File: src/rtl/note_lane_scheduler_pkg.sv
// Shared definitions for the note lane scheduler: mode codes, FSM states,
// note bit positions and the lane mask.
package note_lane_scheduler_pkg;

  localparam logic [1:0] MODE_IDLE = 2'b00;
  localparam logic [1:0] MODE_FREE = 2'b01;
  localparam logic [1:0] MODE_AUTO = 2'b10;

  typedef enum logic [2:0] {
    ST_IDLE  = 3'd0,
    ST_FREE  = 3'd1,
    ST_FETCH = 3'd2,
    ST_HOLD  = 3'd3,
    ST_GAP   = 3'd4,
    ST_END   = 3'd5
  } state_t;

  localparam int NOTE_C = 7;
  localparam int NOTE_D = 6;
  localparam int NOTE_E = 5;
  localparam int NOTE_F = 4;
  localparam int NOTE_G = 3;
  localparam int NOTE_A = 2;
  localparam int NOTE_B = 1;

  localparam logic [7:0] NOTE_MASK = 8'hFE;

  // Where a mode selection leads; mode 11 is treated as idle.
  function automatic state_t mode_target(input logic [1:0] mode);
    case (mode)
      MODE_FREE: return ST_FREE;
      MODE_AUTO: return ST_FETCH;
      default:   return ST_IDLE;
    endcase
  endfunction

endpackage

File: src/rtl/note_lane_scheduler_step_timer.sv
// Frame divider: one tick every FRAMES_PER_STEP unpaused frame_start pulses.
// tick is combinational with frame_start so the lane load lands on that edge.
module note_lane_scheduler_step_timer #(
  parameter int FRAMES_PER_STEP = 2
) (
  input  logic vga_clk,
  input  logic rst_n,
  input  logic frame_start,
  input  logic pause,
  output logic tick
);

  localparam logic [7:0] LAST = 8'(FRAMES_PER_STEP - 1);

  logic [7:0] frame_cnt;

  assign tick = frame_start && !pause && (frame_cnt == LAST);

  always_ff @(posedge vga_clk or negedge rst_n) begin
    if (!rst_n) begin
      frame_cnt <= '0;
    end else if (frame_start && !pause) begin
      frame_cnt <= tick ? 8'd0 : frame_cnt + 8'd1;
    end
  end

endmodule

File: src/rtl/note_lane_scheduler.sv
// Decides what enters the top of the note lanes on each frame-aligned step
// tick: live keys (free mode) or song entries fetched via req/ack (autoplay).
module note_lane_scheduler
  import note_lane_scheduler_pkg::*;
#(
  parameter int FRAMES_PER_STEP = 2,
  parameter int GAP_STEPS       = 1,
  parameter int DUR_W           = 8
) (
  input  logic             vga_clk,
  input  logic             rst_n,
  input  logic             frame_start,
  input  logic [1:0]       mode,
  input  logic             pause,
  input  logic [7:0]       key_note,
  output logic             song_req,
  input  logic             song_ack,
  input  logic [7:0]       song_note,
  input  logic [DUR_W-1:0] song_dur,
  output logic [7:0]       lane_note,
  output logic             shift_en,
  output logic             song_done,
  output logic [2:0]       fsm_state
);

  localparam int GAP_W = (GAP_STEPS > 0) ? $clog2(GAP_STEPS + 1) : 1;
  localparam logic [GAP_W-1:0] GAP_LAST = GAP_W'((GAP_STEPS > 0) ? GAP_STEPS - 1 : 0);

  state_t           state, state_nxt;
  logic             tick;
  logic             done_nxt;
  logic             load_note;
  logic [7:0]       lane_nxt;
  logic [7:0]       note_q;
  logic [DUR_W-1:0] dur_cnt;
  logic [GAP_W-1:0] gap_cnt;

  note_lane_scheduler_step_timer #(
    .FRAMES_PER_STEP(FRAMES_PER_STEP)
  ) u_step_timer (
    .vga_clk     (vga_clk),
    .rst_n       (rst_n),
    .frame_start (frame_start),
    .pause       (pause),
    .tick        (tick)
  );

  // Handshake: song_req is high for exactly the cycles spent in FETCH; the
  // reader answers with a one-cycle song_ack carrying song_note/song_dur, and
  // the edge that samples the ack leaves FETCH, so the request never drops
  // before the ack and an ack outside FETCH is ignored.
  assign song_req  = (state == ST_FETCH);
  assign fsm_state = state;

  always_comb begin
    state_nxt = state;
    done_nxt  = 1'b0;
    load_note = 1'b0;
    lane_nxt  = 8'h00;
    case (state)
      ST_IDLE: state_nxt = mode_target(mode);
      ST_FREE: begin
        lane_nxt = key_note & NOTE_MASK;
        if (mode != MODE_FREE) state_nxt = mode_target(mode);
      end
      ST_FETCH: begin
        // A tick here is an underrun and loads blank; the ack is still taken.
        if (song_ack) begin
          if (mode != MODE_AUTO) begin
            state_nxt = mode_target(mode);
          end else if (song_dur == '0) begin
            done_nxt  = 1'b1;
            state_nxt = ST_END;
          end else begin
            load_note = 1'b1;
            state_nxt = ST_HOLD;
          end
        end
      end
      ST_HOLD: begin
        if (mode != MODE_AUTO) begin
          state_nxt = mode_target(mode);
        end else begin
          lane_nxt = note_q;
          if (tick && dur_cnt == DUR_W'(1)) state_nxt = (GAP_STEPS > 0) ? ST_GAP : ST_FETCH;
        end
      end
      ST_GAP: begin
        if (mode != MODE_AUTO) state_nxt = mode_target(mode);
        else if (tick && gap_cnt == GAP_LAST) state_nxt = ST_FETCH;
      end
      ST_END: if (mode != MODE_AUTO) state_nxt = mode_target(mode);
      default: state_nxt = ST_IDLE;
    endcase
  end

  always_ff @(posedge vga_clk or negedge rst_n) begin
    if (!rst_n) state <= ST_IDLE;
    else        state <= state_nxt;
  end

  always_ff @(posedge vga_clk or negedge rst_n) begin
    if (!rst_n) begin
      lane_note <= 8'h00;
      shift_en  <= 1'b0;
      song_done <= 1'b0;
      note_q    <= 8'h00;
      dur_cnt   <= '0;
      gap_cnt   <= '0;
    end else begin
      shift_en  <= tick;
      song_done <= done_nxt;
      if (tick) lane_note <= lane_nxt;
      if (load_note) begin
        note_q  <= song_note & NOTE_MASK;
        dur_cnt <= song_dur;
      end else if (tick && state == ST_HOLD && mode == MODE_AUTO && dur_cnt != '0) begin
        dur_cnt <= dur_cnt - DUR_W'(1);
      end
      if (state != ST_GAP) gap_cnt <= '0;
      else if (tick)       gap_cnt <= (gap_cnt == GAP_LAST) ? '0 : gap_cnt + GAP_W'(1);
    end
  end

endmodule

File: config.mk
export PLATFORM = ihp-sg13g2
export DESIGN_NAME = note_lane_scheduler
export DESIGN_NICKNAME = d
export VERILOG_FILES = /design/src/rtl/note_lane_scheduler_pkg.sv /design/src/rtl/note_lane_scheduler_step_timer.sv /design/src/rtl/note_lane_scheduler.sv
export SDC_FILE = /design/constraint.sdc
export NUM_CORES = 1
export LEC_CHECK = 0
export BUFFER_PORTS_ARGS = -buffer_cell sg13g2_buf_2
export CAP_MARGIN = 0
export CORE_MARGIN = 20
export CORE_UTILIZATION = 50
export CTS_BUF_LIST = sg13g2_buf_4
export DETAILED_ROUTE_END_ITERATION = 6
export PLACE_DENSITY = 0.72
export SYNTH_ARGS = -nofsm -noshare
export SYNTH_HDL_FRONTEND = slang
export SYNTH_SLANG_ARGS = --single-unit
File: constraint.sdc
create_clock -name vga_clk -period 1.8 [get_ports vga_clk]
set_clock_uncertainty 0.05 [all_clocks]
set_input_delay 0.18 -clock vga_clk [delete_from_list [all_inputs] [get_ports vga_clk]]
set_output_delay 0.18 -clock vga_clk [all_outputs]
set_load 0.1 [all_outputs]
# Word-level counts from Yosys, hierarchy flattened
# Cells that the tools add are included.
[word_totals] ff_bits=37 wordCells=70
[classes] add_sub_neg=3 eq_ne=17 n_mux=27 bitwise=1 n_reduce_logical=14
[ops] operator="$mux 8" n=4
[ops] operator="$mux 3" n=9
[ops] operator="$pmux 3 s6" n=1
[ops] operator="$eq 8x1->1 const B" n=2
[ops] operator="$pmux 8 s2" n=1
[ops] operator="$mux 1" n=11
[ops] operator="$ne 3x3->1 const B" n=3
[ops] operator="$add 8x1->8 const B" n=1
[ops] operator="$logic_not 8->1" n=1
[ops] operator="$reduce_bool 8->1" n=1
[ops] operator="$sub 8x1->8 const B" n=1
[ops] operator="$logic_and 1x1->1" n=7
[ops] operator="$eq 3x2->1 const B" n=2
[ops] operator="$eq 3x3->1 const B" n=2
[ops] operator="$ne 2x2->1 const B" n=3
[ops] operator="$reduce_and 5->1" n=1
[ops] operator="$ne 2x1->1 const B" n=2
[ops] operator="$pmux 2 s2" n=1
[ops] operator="$reduce_bool 2->1" n=2
[ops] operator="$eq 3x1->1 const B" n=1
[ops] operator="$logic_not 3->1" n=1
[ops] operator="$eq 2x1->1 const B" n=1
[ops] operator="$eq 2x2->1 const B" n=1
[ops] operator="$add 1x1->1 const B" n=1
[ops] operator="2 further kinds" n=2

# Depth between registers and ports, before layout
# Gate-level depths: netlist of run 1.
[depth] depth_word=8 mapped_depth=8

# Cells and area by module
# A second synthesis of run 1 with hierarchy kept.
[hier_totals] cells_unflattened=180 area_unflattened_um2=3249.2
[by_module_without_submodules] mod="note_lane_scheduler" instances=1 cells_each=143 area_each_um2=2565.2 seq_area_each_um2=1322.7
[by_module_without_submodules] mod="note_lane_scheduler_step_timer" instances=1 cells_each=37 area_each_um2=684.0 seq_area_each_um2=391.9

# Worst setup path before layout of run 1
# Ideal clock, no wire load.
[synth_timing] path_kind="register to register" from="reg state[1], in the netlist fsm_state[1]" to="reg state[1], in the netlist fsm_state[1]" setup_time_ns=0.127 arrival_time_ns=1.912 slack_ns=-0.289 path_stages_with_launch=6 n_path_buf=0 synth_period_minus_slack_ns=2.089 path_cell_list="dfrbpq_1 nand2b_1 nor2_1 a22oi_1 o21ai_1 mux2_1"
[synth_between] elab_chain_len=3
[synth_lines] item="start, declared" line_no="note_lane_scheduler.sv:29" source="state_t state, state_nxt;"
[synth_lines] item="start signal, assigned" line_no="note_lane_scheduler.sv:99" source="else state <= state_nxt;"
[synth_lines] item="$eq 3x2->1 *"
[synth_lines] item="net song_req" line_no="note_lane_scheduler.sv:16" source="output logic song_req,"
[synth_lines] item="$ne 2x1->1 (no source line)"
[synth_lines] item="$reduce_and 5->1 (no source line)"
# The timed path passes the listed nets; every way through them passes the cells marked *.
# A chain may end at the register's enable or synchronous reset.

# Worst setup path in the final report of run 1
[layout_timing] from="reg state[1], in the netlist fsm_state[1]" to="reg state[1], in the netlist fsm_state[1]"
[layout_between] elab_chain_len=3
[layout_lines] item="$eq 3x3->1 (tied with other cells)" line_no="note_lane_scheduler.sv:60" source="case (state)"
[layout_lines] item="$ne 3x3->1 (no source line) (tied with other cells)"
[layout_lines] item="$reduce_and 5->1 (no source line)"
# Several ways; a longest one is shown, not always the timed one.

==> impl_metrics.tcl, run 1 <==
set metrics [dict create \
    via_count 1453 \
    initial_core_util 0.5380 \
    setup_viol 0 \
    synthesis.nets 204 \
    holdBufCountCts 0 \
    vdd_drop_max_mv 5.567 \
    ant_nets 0 \
    p_comb_frac 0.291 \
    yosysTopAreaCell "dfrbpq_1" \
    r2r-start "fsm_state[1]" \
    pwr-share-clk 0.135 \
    internal_power_w 0.001918 \
    min_from "song_dur[6]" \
    ys_ff_latch 35 \
    ys_top_cells_by_area "dfrbpq_1 53%, mux2_1 8.9%, o21ai_1 4.5%, nand2_1 3.8%, a22oi_1 2.7%" \
    grt_pass1_vias 1522 \
    netlist_area_mm2 0.003260 \
    mostFrequentLayoutCell "buf_2" \
    setup_slack_ns 0.3744 \
    clock-root-buffer "buf_4" \
    gp_congestion 0.5406 \
    path_max_fanout 8 \
    die_area_mm2 0.01458 \
    status "complete, no violations" \
    first_pass_iters 4 \
    synth_area_per_cell_um2 18.85 \
    relSlewSlack 0.8671 \
    io_buffer_count 41 \
    layout_common_cells "42 x buf_2, 35 x dfrbpq_1, 17 x nand2_1" \
    postCtsResizedCells 0 \
    wl_metal3_mm 2.721 \
    gr-usage-metal3 0.09582 \
    end_kind "register" \
    n_tap_cell 0 \
    row_count 20 \
    core_area_mm2 0.006060 \
    cp.arrival_ns 1.48 \
    hold_class "input port to register" \
    metal2Wirelength_mm 3.417 \
    clock-sinks 35 \
    dp.final_hpwl_mm 5.049 \
    hold_viol 0 \
    die_x_um 120.8 \
    htree_levels 3 \
    cp_slowest_cell "nand3b_1" \
    drt_wl_total_mm 6.223 \
    routedWlPerCell_um 26.59 \
    drc 0 \
    wl_metal4_um 84 \
    antenna_found_initial 0 \
    placedCellCount 220 \
    drv_fanout 0 \
    tightestPinTransition_ns 0.3333 \
    synthFlopType "dfrbpq_1" \
    slew_viol_final 0 \
    cts_tree "done" \
    syn-instance-count 173 \
    grtUsagemetal2 0.1679 \
    layout_min_cycle_time_ns 1.426 \
    grt_max_degree 9 \
    grt_setup_unrepaired "no" \
    sw_frac_of_total 0.3021 \
    ios 45 \
    num-nets-final 262 \
    slowest_delay_ns 0.27 \
    grt.total_usage 0.06365 \
    layout-drive-gt1-share 0.2479 \
    busiest_layer "Metal2" \
    power.leakage_nw 159.4 \
    postCtsSetupBuffers 0 \
    crit_type "register to register" \
    synth_cell_type_count 32 \
    antenna_cells 0 \
    cp-startpoint "fsm_state[1]" \
    drtIter0Drc 86 \
    grt_use_metal4 0 \
    clock_latency_ns 0.22 \
    grt_pass1_wl_mm 9.856 \
    stdcell_count 234 \
    seqPwrFrac 0.574 \
    setup_tns_ns 0 \
    fmax_ghz 0.7015 \
    start_kind "register" \
    syn2layout_area_growth_pct 16.58 \
    crit_chain "buf_1, nand3b_1, nor2_2, a21oi_2, o21ai_1, mux2_1" \
    cts.clk_slew.worst_paths_ns 0.04 \
    pre_cts_slack_ns 0.3415 \
    numCtsBuffers 9 \
    final.period_utilization 0.7920 \
    yosysSeqAreaShare 0.5259 \
    power_density_mw_per_mm2 723.1 \
    switching_power_w 0.0008304 \
    overflow 0 \
    ys_warn_count 1 \
    viasPerCell 6.209 \
    synth_top_area_frac 0.5259 \
    clock_path_buffers 2 \
    cp_data_required_time_ns 1.86 \
    drv_cap 0 \
    chipHeight_um 120.8 \
]
[registers in the layout, summed over array words and instances, names as in the netlist]
register / count
dur_cnt: 8
u_step_timer.frame_cnt: 8
lane_note: 7
note_q: 7
fsm_state: 3
shift_en: 1
song_done: 1
[power groups by stage]
| stage | combinational, W | clock [W] | sequential (W) |
|---|---|---|---|
| after detailed placement | 0.000799 | 0 | 0.00159 |
| after floorplan | 0.000403 | 0 | 0.00178 |
| final | 0.000801 | 0.000370 | 0.00158 |
| after global routing | 0.000858 | 0.000420 | 0.00160 |
| after CTS | 0.000802 | 0.000382 | 0.00158 |
| after global placement | 0.000776 | 0 | 0.00158 |
[per-stage QoR]
step | hold WS (ns) | area, µm² | util | total power (W)
floorplan | 0.2090 | 3264 | - | 0.002184
global placement | 0.2209 | 3643 | 0.6012 | 0.002353
detailed placement | 0.2258 | 3643 | 0.6012 | 0.002390
CTS | 0.06410 | 3801 | 0.6272 | 0.002763
global route | 0.06989 | 3801 | 0.6272 | 0.002881
finish | 0.07023 | 3801 | 0.6272 | 0.002749
[kinds of logic (layout without fill, tap and decap cells)]
family | after synthesis | in the layout | share of synthesized area
flip-flops | 35 | 35 | 0.5259
multiplexers | 16 | 16 | 0.08905
AND/OR/NAND/NOR | 72 | 72 | 0.2193
buffers and inverters | 11 | 72 | 0.03395
other | 1 | 1 | 0.002226
AO/OA/AOI/OAI | 28 | 28 | 0.08506
XOR/XNOR | 10 | 10 | 0.04452
[path summary, 6_finish.rpt]
check	slack [ns]	end	cells after the start
min in group asynchronous	0.11	note_q[4]	1
worst min-delay path	0.07	dur_cnt[6]	3
worst min register to register	0.23	u_step_timer.frame_cnt[7]	1
max in group asynchronous	1.07	lane_note[3]	3
worst max-delay path	0.37	fsm_state[1]	6
worst max register to register	0.37	fsm_state[1]	6
[metal layers]
layer | up-vias | part of all wire
Metal5 | - | 0
Metal4 | 0 | 0.013
Metal1 | 765 | -
Metal3 | 21 | 0.44
Metal2 | 667 | 0.55
[critical path: cells and delay by family, from the launching register on]
kind / cells / cell delay [ns]
and+or+nand+nor: 2 / 0.46
AOI/OAI and AO/OA: 2 / 0.27
muxes: 1 / 0.20
DFF: 1 / 0.18
buffers and inverters: 1 / 0.16
[cells in the mapped netlist, types with 3 or more instances]
library cell and count:
dfrbpq_1 35, nand2_1 17, mux2_1 16, o21ai_1 16, a22oi_1 8, nor2_1 8
nand3_1 7, nor3_1 6, nand2b_1 5, nand3b_1 5, nor4_1 5, xnor2_1 5
xor2_1 5, inv_1 4, buf_1 3, buf_4 3, nor2b_1 3, nor4_2 3
[cell type report]
class / count / area, µm²
Clock inverter: 5 / 27.22
Sequential cell: 35 / 1715
Inverter: 4 / 21.77
Tie cell: 1 / 7.258
Multi-Input combinational cell: 126 / 1432
Clock buffer: 9 / 130.6
Timing Repair Buffer: 54 / 468.1
Fill cell: 318 / 2259
Power figures use the tool's default switching activity.
==> run 2: changes to the inputs <==
--- a/config.mk
+++ b/config.mk
@@ -5,13 +5,14 @@
 export SDC_FILE = /design/constraint.sdc
 export NUM_CORES = 1
 export LEC_CHECK = 0
+export ABC_AREA = 1
 export BUFFER_PORTS_ARGS = -buffer_cell sg13g2_buf_2
 export CAP_MARGIN = 0
 export CORE_MARGIN = 20
 export CORE_UTILIZATION = 50
 export CTS_BUF_LIST = sg13g2_buf_4
 export DETAILED_ROUTE_END_ITERATION = 6
-export PLACE_DENSITY = 0.72
+export PLACE_DENSITY = 0.71
 export SYNTH_ARGS = -nofsm -noshare
 export SYNTH_HDL_FRONTEND = slang
 export SYNTH_SLANG_ARGS = --single-unit
==> constraint.sdc (replaced) <==
create_clock -name vga_clk -period 1.4 [get_ports vga_clk]
set_clock_uncertainty 0.05 [all_clocks]
set_input_delay 0.14 -clock vga_clk [delete_from_list [all_inputs] [get_ports vga_clk]]
set_output_delay 0.14 -clock vga_clk [all_outputs]
set_load 0.1 [all_outputs]
==> impl_metrics.tcl, run 2 <==
set metrics [dict create \
    row_count 21 \
    num-nets-final 345 \
    viasPerCell 5.260 \
    grt_setup_unrepaired "no" \
    fillerInstances 371 \
    clock-sinks 35 \
    cp_data_required_time_ns 1.45 \
    dp.final_hpwl_mm 5.018 \
    n_tap_cell 0 \
    chipHeight_um 124.2 \
    antenna_found_initial 0 \
    slew_viol_final 0 \
    vdd_drop_max_mv 9.351 \
    cts_tree "done" \
    postCtsResizedCells 0 \
    synthesis.nets 282 \
    numCtsBuffers 9 \
    start_kind "register" \
    synth_area_per_cell_um2 14.12 \
    mostFrequentLayoutCell "nand2_1" \
    layout_common_cells "68 x nand2_1, 43 x buf_2, 34 x nor2_1" \
    relSlewSlack 0.9083 \
    core_area_mm2 0.006668 \
    die_x_um 124.2 \
    largestRegisters "dur_cnt: 8 flops, u_step_timer.frame_cnt: 8 flops" \
    gp_congestion 0.5036 \
    crit_type "register to register" \
    drv_cap 0 \
    die_area_mm2 0.01542 \
    fmax_ghz 0.8140 \
    grt.total_usage 0.05814 \
    ant_nets 0 \
    overflow 0 \
    yosysTopAreaCell "dfrbpq_1" \
    first_pass_iters 4 \
    clock_path_buffers 2 \
    tightestPinTransition_ns 0.2300 \
    antenna_cells 0 \
    drv_fanout 0 \
    postLayoutCoreUtil 0.6329 \
    path_max_fanout 5 \
    syn-instance-count 251 \
    postCtsSetupBuffers 0 \
    ys_ff_latch 35 \
    initial_core_util 0.5314 \
    stdcell_count 319 \
    clock_latency_ns 0.22 \
    setup_tns_ns 0 \
    yosysSeqAreaShare 0.4839 \
    via_count 1678 \
    holdBufCountCts 0 \
    grt_pass1_vias 1705 \
    power.leakage_nw 170.9 \
    layout_min_cycle_time_ns 1.229 \
    drc 0 \
    ys_top_cells_by_area "dfrbpq_1 48%, nand2_1 14%, nor2_1 7.2%, nand3_1 4.9%, mux2_1 3.6%" \
    ys_warn_count 1 \
    synthFlopType "dfrbpq_1" \
    netlist_area_mm2 0.003544 \
    synth_top_area_frac 0.4839 \
    synth_most_common_cell "nand2_1" \
    end_kind "register" \
    routedWlPerCell_um 19.37 \
    hold_viol 0 \
    ios 45 \
    cp.arrival_ns 1.28 \
    syn2layout_area_growth_pct 19.10 \
    io_buffer_count 41 \
    drtIter0Drc 77 \
    htree_levels 3 \
    synth_cell_type_count 24 \
    cts.clk_slew.worst_paths_ns 0.04 \
    layout-drive-gt1-share 0.2257 \
    grt_pass1_wl_mm 10.03 \
    grt_max_degree 9 \
    setup_viol 0 \
    clock-root-buffer "buf_4" \
    hold_class "input port to register" \
    final.period_utilization 0.8775 \
    drt_wl_total_mm 6.179 \
    synthTopCellsByCount "70 x nand2_1, 35 x dfrbpq_1, 35 x nor2_1" \
    placedCellCount 303 \
    power_density_mw_per_mm2 761.6 \
    status "complete, no violations" \
]
==> run 2: changes by cell type after synthesis, sizes merged, moves of 9 or more <==
cell / delta
inv: +20
mux2: -9
nor2: +31
nand3: +12
nand2: +57
==> run 2: layout make-up <==
type / count / area [µm²] / area share
Timing Repair Buffer: 57 / 540.7 / 0.1281
Clock inverter: 7 / 38.10 / 0.009028
Inverter: 24 / 141.5 / 0.03353
Tie cell: 1 / 7.258 / 0.001720
Sequential cell: 35 / 1720 / 0.4076
Multi-Input combinational cell: 186 / 1642 / 0.3891
Clock buffer: 9 / 130.6 / 0.03095
==> run 2: through the flow <==
stage	cell area, µm²	hold slack, ns	total power [W]	setup WS, ns
floorplan	3573	0.1861	0.002542	-0.1744
global placement	4052	0.2242	0.002720	0.1946
detailed placement	4052	0.2286	0.002741	0.1778
CTS	4220	0.04502	0.003230	0.1660
global route	4220	0.03642	0.003394	0.04447
finish	4220	0.05294	0.003214	0.1715
==> run 2: cell families after synthesis <==
family / count (synthesis) / synth area share
buffers and inverters: 29 / 0.05376
flip-flops: 35 / 0.4839
XOR/XNOR: 9 / 0.03687
AO/OA/AOI/OAI: 18 / 0.04658
multiplexers: 7 / 0.03584
AND/OR/NAND/NOR: 152 / 0.3410
other: 1 / 0.002048
==> run 2: final timing paths <==
check / startpoint / endpoint / slack, ns / cells past startpoint
min in group asynchronous: rst_n / note_q[4] / 0.10 / 1
hold / removal: song_dur[7] / dur_cnt[7] / 0.05 / 3
setup reg to reg: dur_cnt[0] / dur_cnt[5] / 0.17 / 8
hold reg to reg: note_q[3] / lane_note[3] / 0.24 / 2
setup / recovery: dur_cnt[0] / dur_cnt[5] / 0.17 / 8
max in group asynchronous: rst_n / fsm_state[0] / 0.82 / 3
==> run 2: critical path, stage by stage (launching register included) <==
cell,delay [ns]
dfrbpq_1,0.21
nor2_2,0.12
nand3_1,0.17
nor2_1,0.12
nand2_1,0.09
nand2_2,0.08
buf_1,0.12
nand3_1,0.09
nand2_1,0.05
==> run 2: report_power, final <==
part / total [W] / switching (W) / internal (W)
Clock: 0.000480 / 0.000230 / 0.000250
Sequential: 0.00195 / 0.000165 / 0.00178
Combinational: 0.000786 / 0.000448 / 0.000338
Total: 0.00321 / 0.000843 / 0.00237
==> run 2: routing by layer <==
| layer | wire length [µm] | vias to the layer above | track usage |
|---|---|---|---|
| Metal1 | - | 943 | - |
| Metal2 | 3174 | 705 | 0.1461 |
| Metal3 | 2842 | 28 | 0.09299 |
| Metal4 | 158 | 2 | 0 |
| Metal5 | 4 | - | 0 |
==> run 3: changes to the inputs <==
--- a/config.mk
+++ b/config.mk
@@ -8,11 +8,13 @@
 export ABC_AREA = 1
 export BUFFER_PORTS_ARGS = -buffer_cell sg13g2_buf_2
 export CAP_MARGIN = 0
+export CELL_PAD_IN_SITES_DETAIL_PLACEMENT = 2
+export CELL_PAD_IN_SITES_GLOBAL_PLACEMENT = 2
 export CORE_MARGIN = 20
-export CORE_UTILIZATION = 50
+export CORE_UTILIZATION = 35
 export CTS_BUF_LIST = sg13g2_buf_4
 export DETAILED_ROUTE_END_ITERATION = 6
-export PLACE_DENSITY = 0.71
+export PLACE_DENSITY = 0.79
 export SYNTH_ARGS = -nofsm -noshare
 export SYNTH_HDL_FRONTEND = slang
 export SYNTH_SLANG_ARGS = --single-unit
==> impl_metrics.tcl, run 3 (synthesis gave the netlist of run 2 again) <==
set metrics [dict create \
    fmax_ghz 0.8146 \
    htree_levels 3 \
    grt_max_degree 9 \
    grt_pass1_vias 1928 \
    end_kind "register" \
    viasPerCell 5.259 \
    holdBufCountCts 0 \
    first_pass_iters 4 \
    cts.clk_slew.worst_paths_ns 0.04 \
    gp_congestion 0.5065 \
    crit_family "simple AND/OR/NAND/NOR gates" \
    io_buffer_count 41 \
    initial_core_util 0.3738 \
    syn2layout_area_growth_pct 18.43 \
    cp_data_required_time_ns 1.46 \
    hold_class "input port to register" \
    n_tap_cell 0 \
    die_x_um 140.6 \
    chipHeight_um 140.6 \
    setup_tns_ns 0 \
    power_density_mw_per_mm2 773.4 \
    drv_cap 0 \
    path_max_fanout 8 \
    grt_setup_unrepaired "no" \
    drt_wl_total_mm 7.753 \
    row_count 25 \
    slowest_delay_ns 0.22 \
    pre_cts_slack_ns 0.1534 \
    overflow 0 \
    postCtsResizedCells 0 \
    layout-drive-gt1-share 0.2156 \
    crit_type "register to register" \
    setup_viol 0 \
    mostFrequentLayoutCell "nand2_1" \
    total_power_w 0.003246 \
    ant_nets 0 \
    clock_path_buffers 2 \
    clock-sinks 35 \
    antenna_cells 0 \
    drc 0 \
    dp.final_hpwl_mm 6.407 \
    grt_pass1_wl_mm 12.60 \
    clock-root-buffer "buf_4" \
    routedWlPerCell_um 24.23 \
    start_kind "register" \
    vdd_drop_max_mv 4.189 \
    final.period_utilization 0.8769 \
    postLayoutCoreUtil 0.4427 \
    tightestPinTransition_ns 0.2365 \
    crit_chain "nor2_2, nand2_1, nor2_1, nand2b_1, nor2_2, buf_1, nand3_1, nand3_1, nand2_1" \
    numCtsBuffers 9 \
    ios 45 \
    layout_min_cycle_time_ns 1.228 \
    grt.total_usage 0.05782 \
    die_area_mm2 0.01977 \
    fillerInstances 679 \
    layout_common_cells "68 x nand2_1, 42 x buf_2, 34 x nor2_1" \
    clock_latency_ns 0.22 \
    cp_slowest_cell "dfrbpq_1" \
    status "complete, no violations" \
    drv_fanout 0 \
    core_area_mm2 0.009480 \
    drtIter0Drc 65 \
    via_count 1683 \
    power.leakage_nw 333.4 \
    num-nets-final 348 \
    min_path_cells 3 \
    relSlewSlack 0.9057 \
    cp.arrival_ns 1.29 \
    worstSetupPathDepth 9 \
    antenna_found_initial 0 \
    reg2reg_depth 9 \
    stdcell_count 320 \
    critPathBufInv 1 \
    setup_slack_ns 0.1724 \
    placedCellCount 306 \
    hold_viol 0 \
    cts_tree "done" \
    slew_viol_final 0 \
    largestRegisters "dur_cnt: 8 flops, u_step_timer.frame_cnt: 8 flops" \
    postCtsSetupBuffers 0 \
]
[run 3: changes by cell type in the layout (fill, tap and decap cells not counted), sizes merged]
| cell | before | now |
|---|---|---|
| inv | 31 | 29 |
| buf | 66 | 69 |
[run 3: metrics by stage]
step	hold slack, ns	area [µm²]
2_1_floorplan	0.1861	3573
3_3_place_gp	0.2271	4039
3_5_place_dp	0.2388	4039
4_1_cts	0.04271	4197
5_1_grt	0.03450	4197
6_report	0.04473	4197
[run 3: power by group]
| part | internal, W | switching, W |
|---|---|---|
| registers | 0.00178 | 0.000178 |
| clock network | 0.000246 | 0.000238 |
| logic | 0.000341 | 0.000460 |
| total | 0.00237 | 0.000876 |
[run 3: layout make-up]
class	count	area, µm²	share of cell area
Sequential cell	35	1720	0.4099
Inverter	24	141.5	0.03372
Clock buffer	9	130.6	0.03113
Tie cell	1	7.258	0.001729
Clock inverter	5	27.22	0.006485
Multi-Input combinational cell	186	1642	0.3913
Timing Repair Buffer	60	528.0	0.1258
[run 3: per-layer routing]
layer,GRT usage,part of all wire,up-vias,wire (µm)
Metal4,0,0.0040,0,31
Metal3,0.08253,0.40,5,3081
Metal2,0.1586,0.60,727,4641
Metal5,0,0,-,0
Metal1,-,-,951,-
[run 3: worst paths after layout]
check                                           from            to  slack, ns
setup / recovery           u_step_timer.frame_cnt[7]    dur_cnt[7]       0.17
hold / removal                              song_ack     song_done       0.04
setup reg to reg           u_step_timer.frame_cnt[7]    dur_cnt[7]       0.17
hold reg to reg                            note_q[6]  lane_note[6]       0.24
max in group asynchronous                      rst_n     note_q[6]       0.90
min in group asynchronous                      rst_n     note_q[2]       0.09
[run 3: worst register-to-register path, delay by kind of cell, from the launching register on]
| family | cells | stage delay, ns |
|---|---|---|
| AND/OR/NAND/NOR | 8 | 0.66 |
| flip-flops | 1 | 0.22 |
| buffers and inverters | 1 | 0.19 |
